`src/rtl/if_stage_pkg.sv`:
```
// ============================================================================
// if_stage_pkg : shared widths, NOP encoding and IF-stage state/select types
// Revision     : 1.0
// ============================================================================
`default_nettype none

package if_stage_pkg;

    localparam int WORD_ADDR_BUS = 30;
    localparam int WORD_DATA_BUS = 32;

    localparam logic [WORD_DATA_BUS-1:0] ISA_NOP = 32'h0;

    typedef enum logic [1:0] {
        IF_FETCH = 2'd0,
        IF_HOLD  = 2'd1,
        IF_DRAIN = 2'd2
    } if_state_e;

    // What the IF pipeline register captures on the next edge.
    typedef enum logic [1:0] {
        IFR_KEEP   = 2'd0,
        IFR_BUS    = 2'd1,
        IFR_SKID   = 2'd2,
        IFR_BUBBLE = 2'd3
    } if_reg_sel_e;

endpackage

`default_nettype wire

```
`src/rtl/if_reg.sv`:
```
// ============================================================================
// if_reg   : IF pipeline register (load/hold/bubble) plus one-word skid buffer
// Revision : 1.0
// ============================================================================
`default_nettype none

module if_reg
    import if_stage_pkg::*;
#(
    parameter int ADDR_W = WORD_ADDR_BUS,
    parameter int DATA_W = WORD_DATA_BUS
) (
    input  logic              clk,
    input  logic              rst,
    input  if_reg_sel_e       sel,
    input  logic              skid_load,
    input  logic [ADDR_W-1:0] bus_pc,
    input  logic [DATA_W-1:0] bus_data,
    output logic [ADDR_W-1:0] if_pc,
    output logic [DATA_W-1:0] if_insn,
    output logic              if_en
);

    logic [ADDR_W-1:0] skid_pc;
    logic [DATA_W-1:0] skid_insn;

    always_ff @(posedge clk or posedge rst) begin
        if (rst) begin
            skid_pc   <= '0;
            skid_insn <= '0;
        end else if (skid_load) begin
            skid_pc   <= bus_pc;
            skid_insn <= bus_data;
        end
    end

    // A bubble keeps the old PC so decode always sees a meaningful IFPC.
    always_ff @(posedge clk or posedge rst) begin
        if (rst) begin
            if_pc   <= '0;
            if_insn <= DATA_W'(ISA_NOP);
            if_en   <= 1'b0;
        end else begin
            case (sel)
                IFR_BUS: begin
                    if_pc   <= bus_pc;
                    if_insn <= bus_data;
                    if_en   <= 1'b1;
                end
                IFR_SKID: begin
                    if_pc   <= skid_pc;
                    if_insn <= skid_insn;
                    if_en   <= 1'b1;
                end
                IFR_BUBBLE: begin
                    if_insn <= DATA_W'(ISA_NOP);
                    if_en   <= 1'b0;
                end
                default: ;
            endcase
        end
    end

endmodule

`default_nettype wire

```
`src/rtl/if_stage.sv`:
```
// ============================================================================
// if_stage : instruction fetch - PC, fetch FSM and request/ready bus master
// Revision : 1.0
// ============================================================================
`default_nettype none

module if_stage
    import if_stage_pkg::*;
#(
    parameter int                ADDR_W       = WORD_ADDR_BUS,
    parameter int                DATA_W       = WORD_DATA_BUS,
    parameter logic [ADDR_W-1:0] RESET_VECTOR = '0
) (
    input  logic              clk,
    input  logic              reset_,
    input  logic              Stall,
    input  logic              Flush,
    input  logic [ADDR_W-1:0] NewPC,
    input  logic              BrTaken,
    input  logic [ADDR_W-1:0] BrAddr,
    output logic              BusReq,
    output logic [ADDR_W-1:0] BusAddr,
    input  logic [DATA_W-1:0] BusRdData,
    input  logic              BusRdy,
    output logic [ADDR_W-1:0] IFPC,
    output logic [DATA_W-1:0] IFInsn,
    output logic              IFEn
);

    if_state_e         state;
    if_state_e         next_state;
    if_reg_sel_e       sel;
    logic [ADDR_W-1:0] pc;
    logic [ADDR_W-1:0] old_addr;
    logic              skid_load;
    logic              pc_inc;
    logic              old_load;
    logic              redirect;
    logic [ADDR_W-1:0] target;

    assign redirect = Flush || (BrTaken && !Stall);
    assign target   = Flush ? NewPC : BrAddr;

    // Bus side depends only on registered state; reset forces a cancel.
    assign BusReq  = !reset_ && (state != IF_HOLD);
    assign BusAddr = (state == IF_DRAIN) ? old_addr : pc;

    always_ff @(posedge clk or posedge reset_) begin
        if (reset_) begin
            state    <= IF_FETCH;
            pc       <= RESET_VECTOR;
            old_addr <= '0;
        end else begin
            state <= next_state;
            if (redirect) begin
                pc <= target;
            end else if (pc_inc) begin
                pc <= pc + 1'b1;
            end
            if (old_load) begin
                old_addr <= pc;
            end
        end
    end

    always_comb begin
        next_state = state;
        sel        = IFR_KEEP;
        skid_load  = 1'b0;
        pc_inc     = 1'b0;
        old_load   = 1'b0;
        if (redirect) begin
            sel = IFR_BUBBLE;
            case (state)
                IF_FETCH: begin
                    // An outstanding request cannot be withdrawn; drain it.
                    if (!BusRdy) begin
                        old_load   = 1'b1;
                        next_state = IF_DRAIN;
                    end
                end
                IF_HOLD:  next_state = IF_FETCH;
                IF_DRAIN: if (BusRdy) next_state = IF_FETCH;
                default:  next_state = IF_FETCH;
            endcase
        end else if (Stall) begin
            case (state)
                IF_FETCH: begin
                    if (BusRdy) begin
                        skid_load  = 1'b1;
                        pc_inc     = 1'b1;
                        next_state = IF_HOLD;
                    end
                end
                IF_HOLD:  next_state = IF_HOLD;
                IF_DRAIN: if (BusRdy) next_state = IF_FETCH;
                default:  next_state = IF_FETCH;
            endcase
        end else begin
            case (state)
                IF_FETCH: begin
                    if (BusRdy) begin
                        sel    = IFR_BUS;
                        pc_inc = 1'b1;
                    end else begin
                        sel = IFR_BUBBLE;
                    end
                end
                IF_HOLD: begin
                    sel        = IFR_SKID;
                    next_state = IF_FETCH;
                end
                IF_DRAIN: begin
                    sel = IFR_BUBBLE;
                    if (BusRdy) next_state = IF_FETCH;
                end
                default: next_state = IF_FETCH;
            endcase
        end
    end

    if_reg #(
        .ADDR_W (ADDR_W),
        .DATA_W (DATA_W)
    ) u_if_reg (
        .clk       (clk),
        .rst       (reset_),
        .sel       (sel),
        .skid_load (skid_load),
        .bus_pc    (pc),
        .bus_data  (BusRdData),
        .if_pc     (IFPC),
        .if_insn   (IFInsn),
        .if_en     (IFEn)
    );

endmodule

`default_nettype wire

```
`config.mk`:
```
export PLATFORM = ihp-sg13g2
export DESIGN_NAME = if_stage
export DESIGN_NICKNAME = d
export VERILOG_FILES = /design/src/rtl/if_stage_pkg.sv /design/src/rtl/if_reg.sv /design/src/rtl/if_stage.sv
export SDC_FILE = /design/constraint.sdc
export NUM_CORES = 1
export LEC_CHECK = 0
export ABC_AREA = 1
export BUFFER_PORTS_ARGS = -buffer_cell sg13g2_buf_1
export CAP_MARGIN = 20
export CELL_PAD_IN_SITES_DETAIL_PLACEMENT = 1
export CELL_PAD_IN_SITES_GLOBAL_PLACEMENT = 2
export CORE_MARGIN = 20
export CORE_UTILIZATION = 23
export CTS_CLUSTER_DIAMETER = 120
export DETAILED_ROUTE_END_ITERATION = 16
export PLACE_DENSITY = 0.53
export SKIP_LAST_GASP = 1
export SLEW_MARGIN = 20
export SYNTH_ARGS = -nofsm -noshare
export SYNTH_HDL_FRONTEND = slang
export SYNTH_SLANG_ARGS = --single-unit
```
`constraint.sdc`:
```
create_clock -name clk -period 9.4 [get_ports clk]
set_input_delay 0.94 -clock clk [delete_from_list [all_inputs] [get_ports clk]]
set_output_delay 0.94 -clock clk [all_outputs]
set_load 0.01 [all_outputs]
```
==> results of run 1 <==
registers in the layout, indices dropped and copies added (netlist names):
name / flops
old_addr: 30
pc: 30
state: 2
u_if_reg.if_en: 1
u_if_reg.if_insn: 32
u_if_reg.if_pc: 30
u_if_reg.skid_insn: 32
u_if_reg.skid_pc: 30
worst max-delay path, stage by stage:
cell and delay (ns):
buf_1 0.08, inv_1 0.06, a21oi_1 0.29, inv_1 0.28
nor2_1 0.09, inv_1 0.06, nor2_1 0.18, buf_1 0.18
buf_1 0.17, buf_1 0.19, buf_1 0.18, buf_1 0.18
buf_1 0.19, nand2_1 0.08, o21ai_1 0.04
per-layer routing:
layer / GRT usage, % / share of wire, % / vias up
Metal5: 0 / 0 / -
Metal4: 0 / 0.40 / 0
Metal3: 10.9 / 52 / 18
Metal2: 12.0 / 47 / 3547
Metal1: - / - / 4090
cell type report:
class                      instances  area (um2)
clock buffer                      49        1500
clock inverter                     5        27.2
fill                            5067       49600
inverter                          63         356
multi-input combinational        671        6090
sequential                       187        9160
timing repair buffer             307        2230
stage by stage:
step / std cells / hold slack [ns]
final: 1282 / 0.282
after global routing: 1282 / 0.301
after CTS: 1282 / 0.287
after detailed placement: 1228 / 0.278
after global placement: 1228 / 0.276
after floorplan: 989 / 0.268
layout by cell type, fill, tap and decap left out:
cell type	netlist	routed
nor2b_1	4	4
inv_2	7	7
inv_1	56	61
a221oi_1	3	3
o21ai_1	149	149
nor2b_2	2	2
a21oi_1	80	80
nand2_1	194	194
mux2_1	33	33
buf_16	0	16
and2_1	2	2
nor4_1	1	1
nor3_2	6	6
buf_1	66	307
nand3_1	47	47
nand2b_1	23	23
nand4_1	10	10
a22oi_1	42	42
nor3_1	16	16
buf_8	0	33
nor2_1	59	59
dfrbpq_1	187	187
logic make-up (layout without fill, tap and decap cells):
| family | count (synthesis) | in the layout |
|---|---|---|
| flops | 187 | 187 |
| mux | 33 | 33 |
| buf+inv | 131 | 424 |
| simple gates | 364 | 364 |
| compound gates | 274 | 274 |
Yosys cell counts (4+ instances only):
cell	number	share of area, %
a21oi_1	80	4.5
a22oi_1	42	2.8
buf_1	66	3.0
dfrbpq_1	187	57
inv_1	56	1.9
inv_2	7	0.32
mux2_1	33	3.7
nand2_1	194	8.7
nand2b_1	23	1.3
nand3_1	47	2.6
nand4_1	10	0.68
nor2_1	59	2.7
nor2b_1	4	0.23
nor3_1	16	0.90
nor3_2	6	0.61
o21ai_1	149	8.4
worst max path at each step:
| stage | from | to | cells after the start | slack [ns] |
|---|---|---|---|---|
| 2_1_floorplan | reset_ | old_addr[0]$_DFFE_PP0P_ | 1 | 5.08 |
| 6_report | Stall | u_if_reg.if_insn[31]$_DFFE_PP0P_ | 15 | 6.45 |
| 3_3_place_gp | Stall | u_if_reg.if_insn[31]$_DFFE_PP0P_ | 15 | 6.11 |
| 5_1_grt | Stall | u_if_reg.if_insn[31]$_DFFE_PP0P_ | 15 | 6.10 |
| 3_5_place_dp | Stall | u_if_reg.if_insn[31]$_DFFE_PP0P_ | 15 | 6.00 |
| 4_1_cts | Stall | u_if_reg.if_insn[31]$_DFFE_PP0P_ | 15 | 6.38 |
power groups by stage:
stage               registers, W  clock network (W)  logic, W
floorplan                0.00158                  0  0.000286
global placement         0.00158                  0  0.000511
detailed placement       0.00158                  0  0.000513
CTS                      0.00157           0.000782  0.000517
global route             0.00159           0.000815  0.000574
finish                   0.00157           0.000765  0.000495
==> run_results.csv, run 1 <==
group,metric,value,unit
critical_path,regToRegStartpoint,"pc[1]$_DFFE_PP0P_",
detailed_routing,wl_metal2,19100,um
run_status,status,"finished with violations",
job,drv_cap,0,
die,die_h,305,um
synthesis,yosysSeqAreaShare,56.9,%
synthesis,synth_compound_area_share,16.0,%
final_layout,area_growth,20.2,%
critical_path,crit_arrival,3.19,ns
critical_path,crit_fanout,8,
critical_path,critPathKind,"in -> reg",
sta,setup_viol,0,
synthesis,synth_comb_area_leader,"simple AND/OR/NAND/NOR gates",
synthesis,synth_area,0.0161,mm2
synthesis,ys_warn_count,1,
clocking,insertion_delay,0.38,ns
sta,max_freq,339,MHz
detailed_routing,postRouteWirelength,40600,um
placed_design,dpl_cell_area,0.0178,mm2
synthesis,synth_xor_area_share,0,%
critical_path,critPathCaptureType,"flip-flop",
sta,fin_worst_skew,0.00672,ns
pwr,power_leakage,3090,nW
hold_path,hold_depth,2,
synthesis,ys.flop_type,"dfrbpq_1",
detailed_routing,wl_metal4,162,um
sta,fin_crit_sh,31.4,%
global_routing,groute.usage.overall,5.71,%
pwr,pwr-share-clk,27.1,%
final_layout,final_core_util,28.1,%
sta,setup_ws,6.45,ns
clocking,clockBufferDepth,3,
placed_design,gp_congestion,0.542,
clocking,cts.sinks,187,
die,initial_core_util,23.4,%
global_routing,grt_start_max_net_pins,17,
hold_path,min_from,"u_if_reg.if_pc[2]$_DFFE_PP0P_",
detailed_routing,vias,7655,
clocking,cts_tree,"done",
sta,max_slew_margin,86.1,%
run_status,violations,"max-fanout violations",
critical_path,required,9.64,ns
clocking,cts_hold_buf,0,
die,num_io_pins,192,
sta,drv_slew,0,
global_routing,grt_pass1_vias,8741,
detailed_routing,vias_per_cell,5.97,
synthesis,syn_inst,989,
detailed_routing,wire_per_inst,31.7,um
detailed_routing,postRouteAntennaNets,0,
die,die_w,305,um
clocking,postCtsSetupRepairBufs,0,
final_layout,num_antenna_cells,0,
die,nWellTaps,0,
pwr,netSwitchingFraction,23.4,%
clocking,clockRootBuffer,"buf_8",
global_routing,grt_pass1_wl,61200,um
detailed_routing,drcViolationCount,0,
die,row_count,69,
pwr,switchingPower,0.000662,W
detailed_routing,drt_iter0_markers,218,
final_layout,drive_gt1_share,4.99,%
pwr,p_per_area,146,mW/mm2
critical_path,rr_worst_depth,15,
die,die-area,0.0928,mm2
sta,finalHoldViolCount,0,
placed_design,pre_cts_slack,6.00,ns
sta,drv_fanout,1,
detailed_routing,firstDrtPassIters,4,
clocking,h-tree-depth,5,
sta,period_needed,2.95,ns
pwr,p_comb_share,17.5,%
synthesis,synth_seq_cells,187,
detailed_routing,wl_metal3,21300,um
hold_path,min_to,"u_if_reg.if_pc[2]$_DFFE_PP0P_",
clocking,post_cts_resized,0,
clocking,cts_inserted_buffers,49,
placed_design,dp_hpwl,32800,um
sta,worstMarginPinSlew,0.349,ns
pwr,pwr-share-seq,55.4,%
synthesis,ys_types,21,
synthesis,synthMuxAreaShare,3.72,%
synthesis,synthesis.nets,1087,
sta,finalSetupTns,0,ns
placed_design,port_buffers,191,
critical_path,r2r_end,"pc[26]$_DFFE_PP0P_",
pwr,ir_drop,1.90,mV
synthesis,syn_avg_cell_area,16.3,um2
final_layout,finish.instance_area,0.0194,mm2
die,core-area,0.0690,mm2
pwr,internal_power,0.00216,W
clocking,clk_pin_slew,0.03,ns
critical_path,cp-start-kind,"primary input",
global_routing,overflow,0,
synthesis,synthSimpleGateAreaFrac,18.1,%
critical_path,r2r_slack,6.73,ns
pwr,power,0.00283,W
sta,grt_setup_unrepaired,"no",
final_layout,fin_nets,1377,
global_routing,antenna_found_initial,0,
hold_path,hold_path_class,"reg -> reg",
(Power assumes the default switching activity.)
==> run 2: changes to the inputs <==
clock period = 2.95 ns   (was 9.4 ns; I/O delays follow)
==> run 2 against run 1 <==
The run still ends with max-fanout violations unresolved; routed wire length grew 1.1%; sequential share of layout area shrank 0.23 points; design area grew 0.49%; core utilization grew 0.14 points; largest power group unchanged; sequential power grew to 3.2 times the previous value; total power grew to 3.2 times the previous value; setup slack lost 6.0 ns; register-to-register slack lost 6.3 ns; count of clock-buffer cells in the layout is the same; clock power grew to 3.2 times the previous value; worst hold slack lost 0.16 ns.
==> run_results.csv, run 2 (same netlist as run 1, synthesis figures left out) <==
group,metric,value,unit
run_status,status,"finished with violations",
run_status,violations,"max-fanout violations",
detailed_routing,vias_per_cell,6.00,
global_routing,overflow,0,
sta,drv_fanout,1,
detailed_routing,firstDrtPassIters,4,
hold_path,hold_path_class,"in -> reg",
die,die_w,305,um
clocking,cts_tree,"done",
detailed_routing,wl_metal3,21800,um
placed_design,port_buffers,191,
clocking,clockBufferDepth,3,
job,drv_cap,0,
critical_path,cp-start-kind,"flip-flop",
detailed_routing,vias,7759,
die,die-area,0.0928,mm2
sta,fin_worst_skew,0.00741,ns
detailed_routing,postRouteWirelength,41000,um
die,nWellTaps,0,
pwr,netSwitchingFraction,23.5,%
sta,worstMarginPinSlew,0.365,ns
sta,setup_ws,0.434,ns
clocking,clockRootBuffer,"buf_8",
sta,max_freq,397,MHz
detailed_routing,wl_metal2,19200,um
detailed_routing,drcViolationCount,0,
final_layout,fin_nets,1389,
sta,max_slew_margin,85.4,%
clocking,cts_hold_buf,0,
pwr,internal_power,0.00690,W
pwr,power_leakage,3080,nW
clocking,h-tree-depth,5,
clocking,cts.sinks,187,
pwr,power,0.00903,W
placed_design,pre_cts_slack,0.447,ns
global_routing,grt_pass1_vias,8746,
sta,setup_viol,0,
sta,grt_setup_unrepaired,"no",
pwr,switchingPower,0.00213,W
detailed_routing,drt_iter0_markers,131,
final_layout,area_growth,20.8,%
pwr,ir_drop,4.06,mV
die,die_h,305,um
final_layout,final_cell_mix,"316 x buf_1, 194 x nand2_1, 187 x dfrbpq_1, 149 x o21ai_1, 80 x a21oi_1",
sta,drv_slew,0,
critical_path,critPathKind,"reg -> reg",
sta,finalHoldViolCount,0,
clocking,clk_pin_slew,0.03,ns
clocking,post_cts_resized,0,
sta,finalSetupTns,0,ns
detailed_routing,wl_metal4,13,um
final_layout,final_common_cell,"buf_1",
global_routing,antenna_found_initial,0,
critical_path,critPathCaptureType,"flip-flop",
die,row_count,69,
die,num_io_pins,192,
detailed_routing,postRouteAntennaNets,0,
critical_path,required,3.21,ns
placed_design,dp_hpwl,33100,um
clocking,insertion_delay,0.38,ns
clocking,postCtsSetupRepairBufs,0,
pwr,pwr-share-seq,55.3,%
sta,period_needed,2.52,ns
die,initial_core_util,23.4,%
detailed_routing,wire_per_inst,31.7,um
clocking,cts_inserted_buffers,49,
final_layout,drive_gt1_share,5.26,%
global_routing,grt_pass1_wl,61900,um
pwr,p_comb_share,17.6,%
final_layout,num_antenna_cells,0,
pwr,p_per_area,464,mW/mm2
critical_path,crit_arrival,2.78,ns
pwr,pwr-share-clk,27.1,%
global_routing,grt_start_max_net_pins,17,
global_routing,groute.usage.overall,5.79,%
final_layout,reg_top3,"u_if_reg.if_insn: 32 flops, u_if_reg.skid_insn: 32 flops",
sta,fin_crit_sh,85.3,%
sta,holdWs,0.125,ns
placed_design,gp_congestion,0.536,
critical_path,crit_fanout,4,
die,core-area,0.0690,mm2
-- run 2: worst max-delay path, stage by stage (launching register included) --
cell      delay [ns]
dfrbpq_1        0.21
nand3_1         0.18
nor3_2          0.17
nand4_1         0.19
nor3_2          0.16
nand4_1         0.20
nor3_2          0.15
nand4_1         0.24
nor3_2          0.16
nand4_1         0.22
nor3_2          0.17
nand3_1         0.14
nand2_1         0.06
nor2b_2         0.11
nor2b_2         0.03
-- run 2: per-layer routing --
metal / vias up / global-route usage, % / part of all wire [%]
Metal1: 4114 / - / -
Metal2: 3635 / 12.2 / 47
Metal3: 10 / 11.0 / 53
Metal4: 0 / 0 / 0.032
Metal5: - / 0 / 0
-- run 2: worst paths after layout --
kind / from / endpoint / slack [ns] / cells after the start
worst max-delay path: pc[1]$_DFFE_PP0P_ / pc[29]$_DFFE_PP0P_ / 0.43 / 14
worst min-delay path: BusRdData[11] / u_if_reg.skid_insn[11]$_DFFE_PP0P_ / 0.12 / 2
worst max register to register: pc[1]$_DFFE_PP0P_ / pc[29]$_DFFE_PP0P_ / 0.43 / 14
worst min register to register: u_if_reg.if_insn[6]$_DFFE_PP0P_ / u_if_reg.if_insn[6]$_DFFE_PP0P_ / 0.29 / 2
max in group asynchronous: reset_ / u_if_reg.skid_insn[15]$_DFFE_PP0P_ / 1.84 / 6
min in group asynchronous: reset_ / pc[18]$_DFFE_PP0P_ / 0.24 / 2
-- run 2: stage by stage --
step	util (%)	area (um2)	std cells
after floorplan	-	16100	989
after global placement	26.0	17900	1240
after detailed placement	26.0	17900	1240
after CTS	28.2	19500	1294
after global routing	28.2	19500	1294
final	28.2	19500	1294
-- run 2: power groups by stage --
stage                     clock [W]  sequential (W)  combinational (W)
after floorplan                   0         0.00501           0.000911
after global placement            0         0.00502            0.00165
after detailed placement          0         0.00503            0.00165
after CTS                   0.00249         0.00501            0.00166
after global routing        0.00260         0.00507            0.00185
final                       0.00244         0.00500            0.00159
-- run 2: layout make-up --
| type | instances | area (um2) |
|---|---|---|
| fillers | 5067 | 49500 |
| flip-flops and latches | 187 | 9160 |
| multi-input cells | 671 | 6090 |
| repair buffers | 319 | 2320 |
| clock buffers | 49 | 1500 |
| inverters | 63 | 357 |
| clock inverters | 5 | 27.2 |
==> run 3: changes to the inputs <==
--- a/config.mk
+++ b/config.mk
@@ -15,4 +15,5 @@
 export CTS_CLUSTER_DIAMETER = 120
 export DETAILED_ROUTE_END_ITERATION = 16
+export GPL_TIMING_DRIVEN = 0
 export PLACE_DENSITY = 0.53
 export SKIP_LAST_GASP = 1
==> constraint.sdc (replaced) <==
create_clock -name clk -period 2.95 [get_ports clk]
set_input_delay 0.59 -clock clk [delete_from_list [all_inputs] [get_ports clk]]
set_output_delay 0.59 -clock clk [all_outputs]
set_load 0.01 [all_outputs]
==> run 3 against run 2 <==
The run still ends with max-fanout violations unresolved; largest cell class unchanged; non-clock buffer count rose by 36; flip-flop and latch count unchanged; combinational power grew 6%; via count grew 4.2%; sequential share of layout area is 0.67 points lower; largest power group unchanged; die area unchanged; sequential power barely moved; routed wire length is 17% higher; maximum frequency down 6.4%; critical path depth is 2 higher; critical path type unchanged.
==> run_results.csv, run 3 (same netlist as run 1, synthesis figures left out) <==
group,metric,value,unit
hold_path,hold_path_class,"reg -> reg",
final_layout,fin_nets,1425,
critical_path,rr_worst_depth,16,
final_layout,area_growth,22.5,%
clocking,insertion_delay,0.38,ns
pwr,power_leakage,3070,nW
detailed_routing,vias,8088,
sta,max_slew_margin,84.4,%
critical_path,critPathCaptureType,"flip-flop",
sta,max_freq,372,MHz
critical_path,required,3.22,ns
hold_path,min_from,"u_if_reg.if_pc[3]$_DFFE_PP0P_",
placed_design,pre_cts_slack,-0.106,ns
placed_design,dp_hpwl,38900,um
global_routing,overflow,0,
detailed_routing,postRouteAntennaNets,0,
final_layout,drive_gt1_share,5.26,%
die,core-area,0.0690,mm2
global_routing,groute.usage.overall,6.76,%
die,initial_core_util,23.4,%
run_status,status,"finished with violations",
sta,period_needed,2.69,ns
die,die_w,305,um
detailed_routing,vias_per_cell,6.08,
clocking,h-tree-depth,5,
placed_design,gp_congestion,0.540,
critical_path,regToRegStartpoint,"pc[3]$_DFFE_PP0P_",
sta,drv_slew,0,
clocking,cts.sinks,187,
global_routing,grt_start_max_net_pins,17,
critical_path,crit_arrival,2.96,ns
critical_path,critPathKind,"reg -> reg",
job,drv_cap,0,
clocking,cts_hold_buf,0,
critical_path,crit_fanout,8,
global_routing,grt_pass1_wl,70300,um
global_routing,grt_pass1_vias,9235,
pwr,ir_drop,6.90,mV
clocking,clockBufferDepth,3,
final_layout,reg_top3,"u_if_reg.if_insn: 32 flops, u_if_reg.skid_insn: 32 flops",
sta,finalSetupTns,0,ns
pwr,power,0.00913,W
placed_design,port_buffers,190,
hold_path,min_to,"u_if_reg.if_pc[3]$_DFFE_PP0P_",
clocking,clk_pin_slew,0.03,ns
detailed_routing,top_layer,"Metal4",
final_layout,num_antenna_cells,0,
detailed_routing,postRouteWirelength,48100,um
run_status,violations,"max-fanout violations",
sta,holdWs,0.282,ns
final_layout,final_common_cell,"buf_1",
sta,fin_crit_sh,91.1,%
detailed_routing,wl_metal3,23700,um
clocking,clockRootBuffer,"buf_8",
detailed_routing,drt_iter0_markers,279,
detailed_routing,firstDrtPassIters,4,
clocking,cts_inserted_buffers,49,
sta,drv_fanout,1,
sta,worstMarginPinSlew,0.392,ns
die,nWellTaps,0,
clocking,cts_tree,"done",
critical_path,cp-start-kind,"flip-flop",
hold_path,hold_depth,2,
critical_path,r2r_slack,0.26,ns
final_layout,fillers,5056,
final_layout,final_cell_mix,"351 x buf_1, 194 x nand2_1, 187 x dfrbpq_1, 149 x o21ai_1, 80 x a21oi_1",
die,die-area,0.0928,mm2
sta,setup_viol,0,
die,row_count,69,
die,die_h,305,um
sta,fin_worst_skew,0.00728,ns
sta,finalHoldViolCount,0,
sta,grt_setup_unrepaired,"yes",
critical_path,r2r_end,"pc[29]$_DFFE_PP0P_",
detailed_routing,wire_per_inst,36.2,um
detailed_routing,drcViolationCount,0,
die,num_io_pins,192,
sta,setup_ws,0.262,ns
detailed_routing,wl_metal4,182,um
detailed_routing,wl_metal2,24200,um
global_routing,antenna_found_initial,0,
pwr,p_per_area,462,mW/mm2
-- run 3: metrics by stage --
| stage | cells | utilization, % | area [um2] |
|---|---|---|---|
| global placement | 1179 | 25.4 | 17500 |
| detailed placement | 1273 | 26.4 | 18200 |
| floorplan | 989 | - | 16100 |
| finish | 1330 | 28.6 | 19700 |
| CTS | 1327 | 28.6 | 19700 |
| global route | 1330 | 28.6 | 19700 |
-- run 3: what timing repair did --
item,CTS,global route
setup buffers,0,3
resized for setup,0,1
setup endpoints to repair,0,6
-- run 3: worst max-delay path by stage --
stage,from,endpoint,slack [ns],cells after the start
global route,pc[3]$_DFFE_PP0P_,pc[26]$_DFFE_PP0P_,-0.04,17
global placement,reset_,u_if_reg.if_insn[27]$_DFFE_PP0P_,-0.49,2
finish,pc[3]$_DFFE_PP0P_,pc[29]$_DFFE_PP0P_,0.26,16
CTS,pc[3]$_DFFE_PP0P_,pc[26]$_DFFE_PP0P_,0.13,16
detailed placement,Stall,u_if_reg.if_pc[29]$_DFFE_PP0P_,-0.11,16
floorplan,reset_,old_addr[0]$_DFFE_PP0P_,0.54,1
-- run 3: critical path, cell delays in order, from the launching register on --
cell,delay (ns)
dfrbpq_1,0.18
inv_2,0.05
buf_1,0.18
nor3_2,0.19
nand4_1,0.18
nor3_2,0.17
nand4_1,0.23
nor3_2,0.19
nand4_1,0.24
nor3_2,0.17
nand4_1,0.16
buf_2,0.12
nor3_2,0.14
nand3_1,0.16
nand2_1,0.06
nor2b_2,0.11
nor2b_2,0.03
-- run 3: area by class of cell --
cell class / count / area (um2) / share of cell area (%)
clock buffers: 49 / 1500 / 7.62
plain buffers: 68 / 508 / 2.57
inverters: 63 / 357 / 1.81
clock inverters: 5 / 27.2 / 0.138
repair buffers: 287 / 2090 / 10.6
flip-flops and latches: 187 / 9160 / 46.4
multi-input cells: 671 / 6100 / 30.9
-- run 3: report_power, final --
| group | internal [W] | total [W] | switching [W] |
|---|---|---|---|
| logic | 0.000620 | 0.00169 | 0.00107 |
| clock network | 0.00162 | 0.00245 | 0.000833 |
| registers | 0.00468 | 0.00499 | 0.000307 |
| total | 0.00692 | 0.00913 | 0.00220 |
-- run 3: routing by layer --
| metal | track usage, % | vias to the layer above |
|---|---|---|
| Metal5 | 0 | - |
| Metal4 | 0 | 0 |
| Metal1 | - | 4196 |
| Metal3 | 11.9 | 29 |
| Metal2 | 15.4 | 3863 |
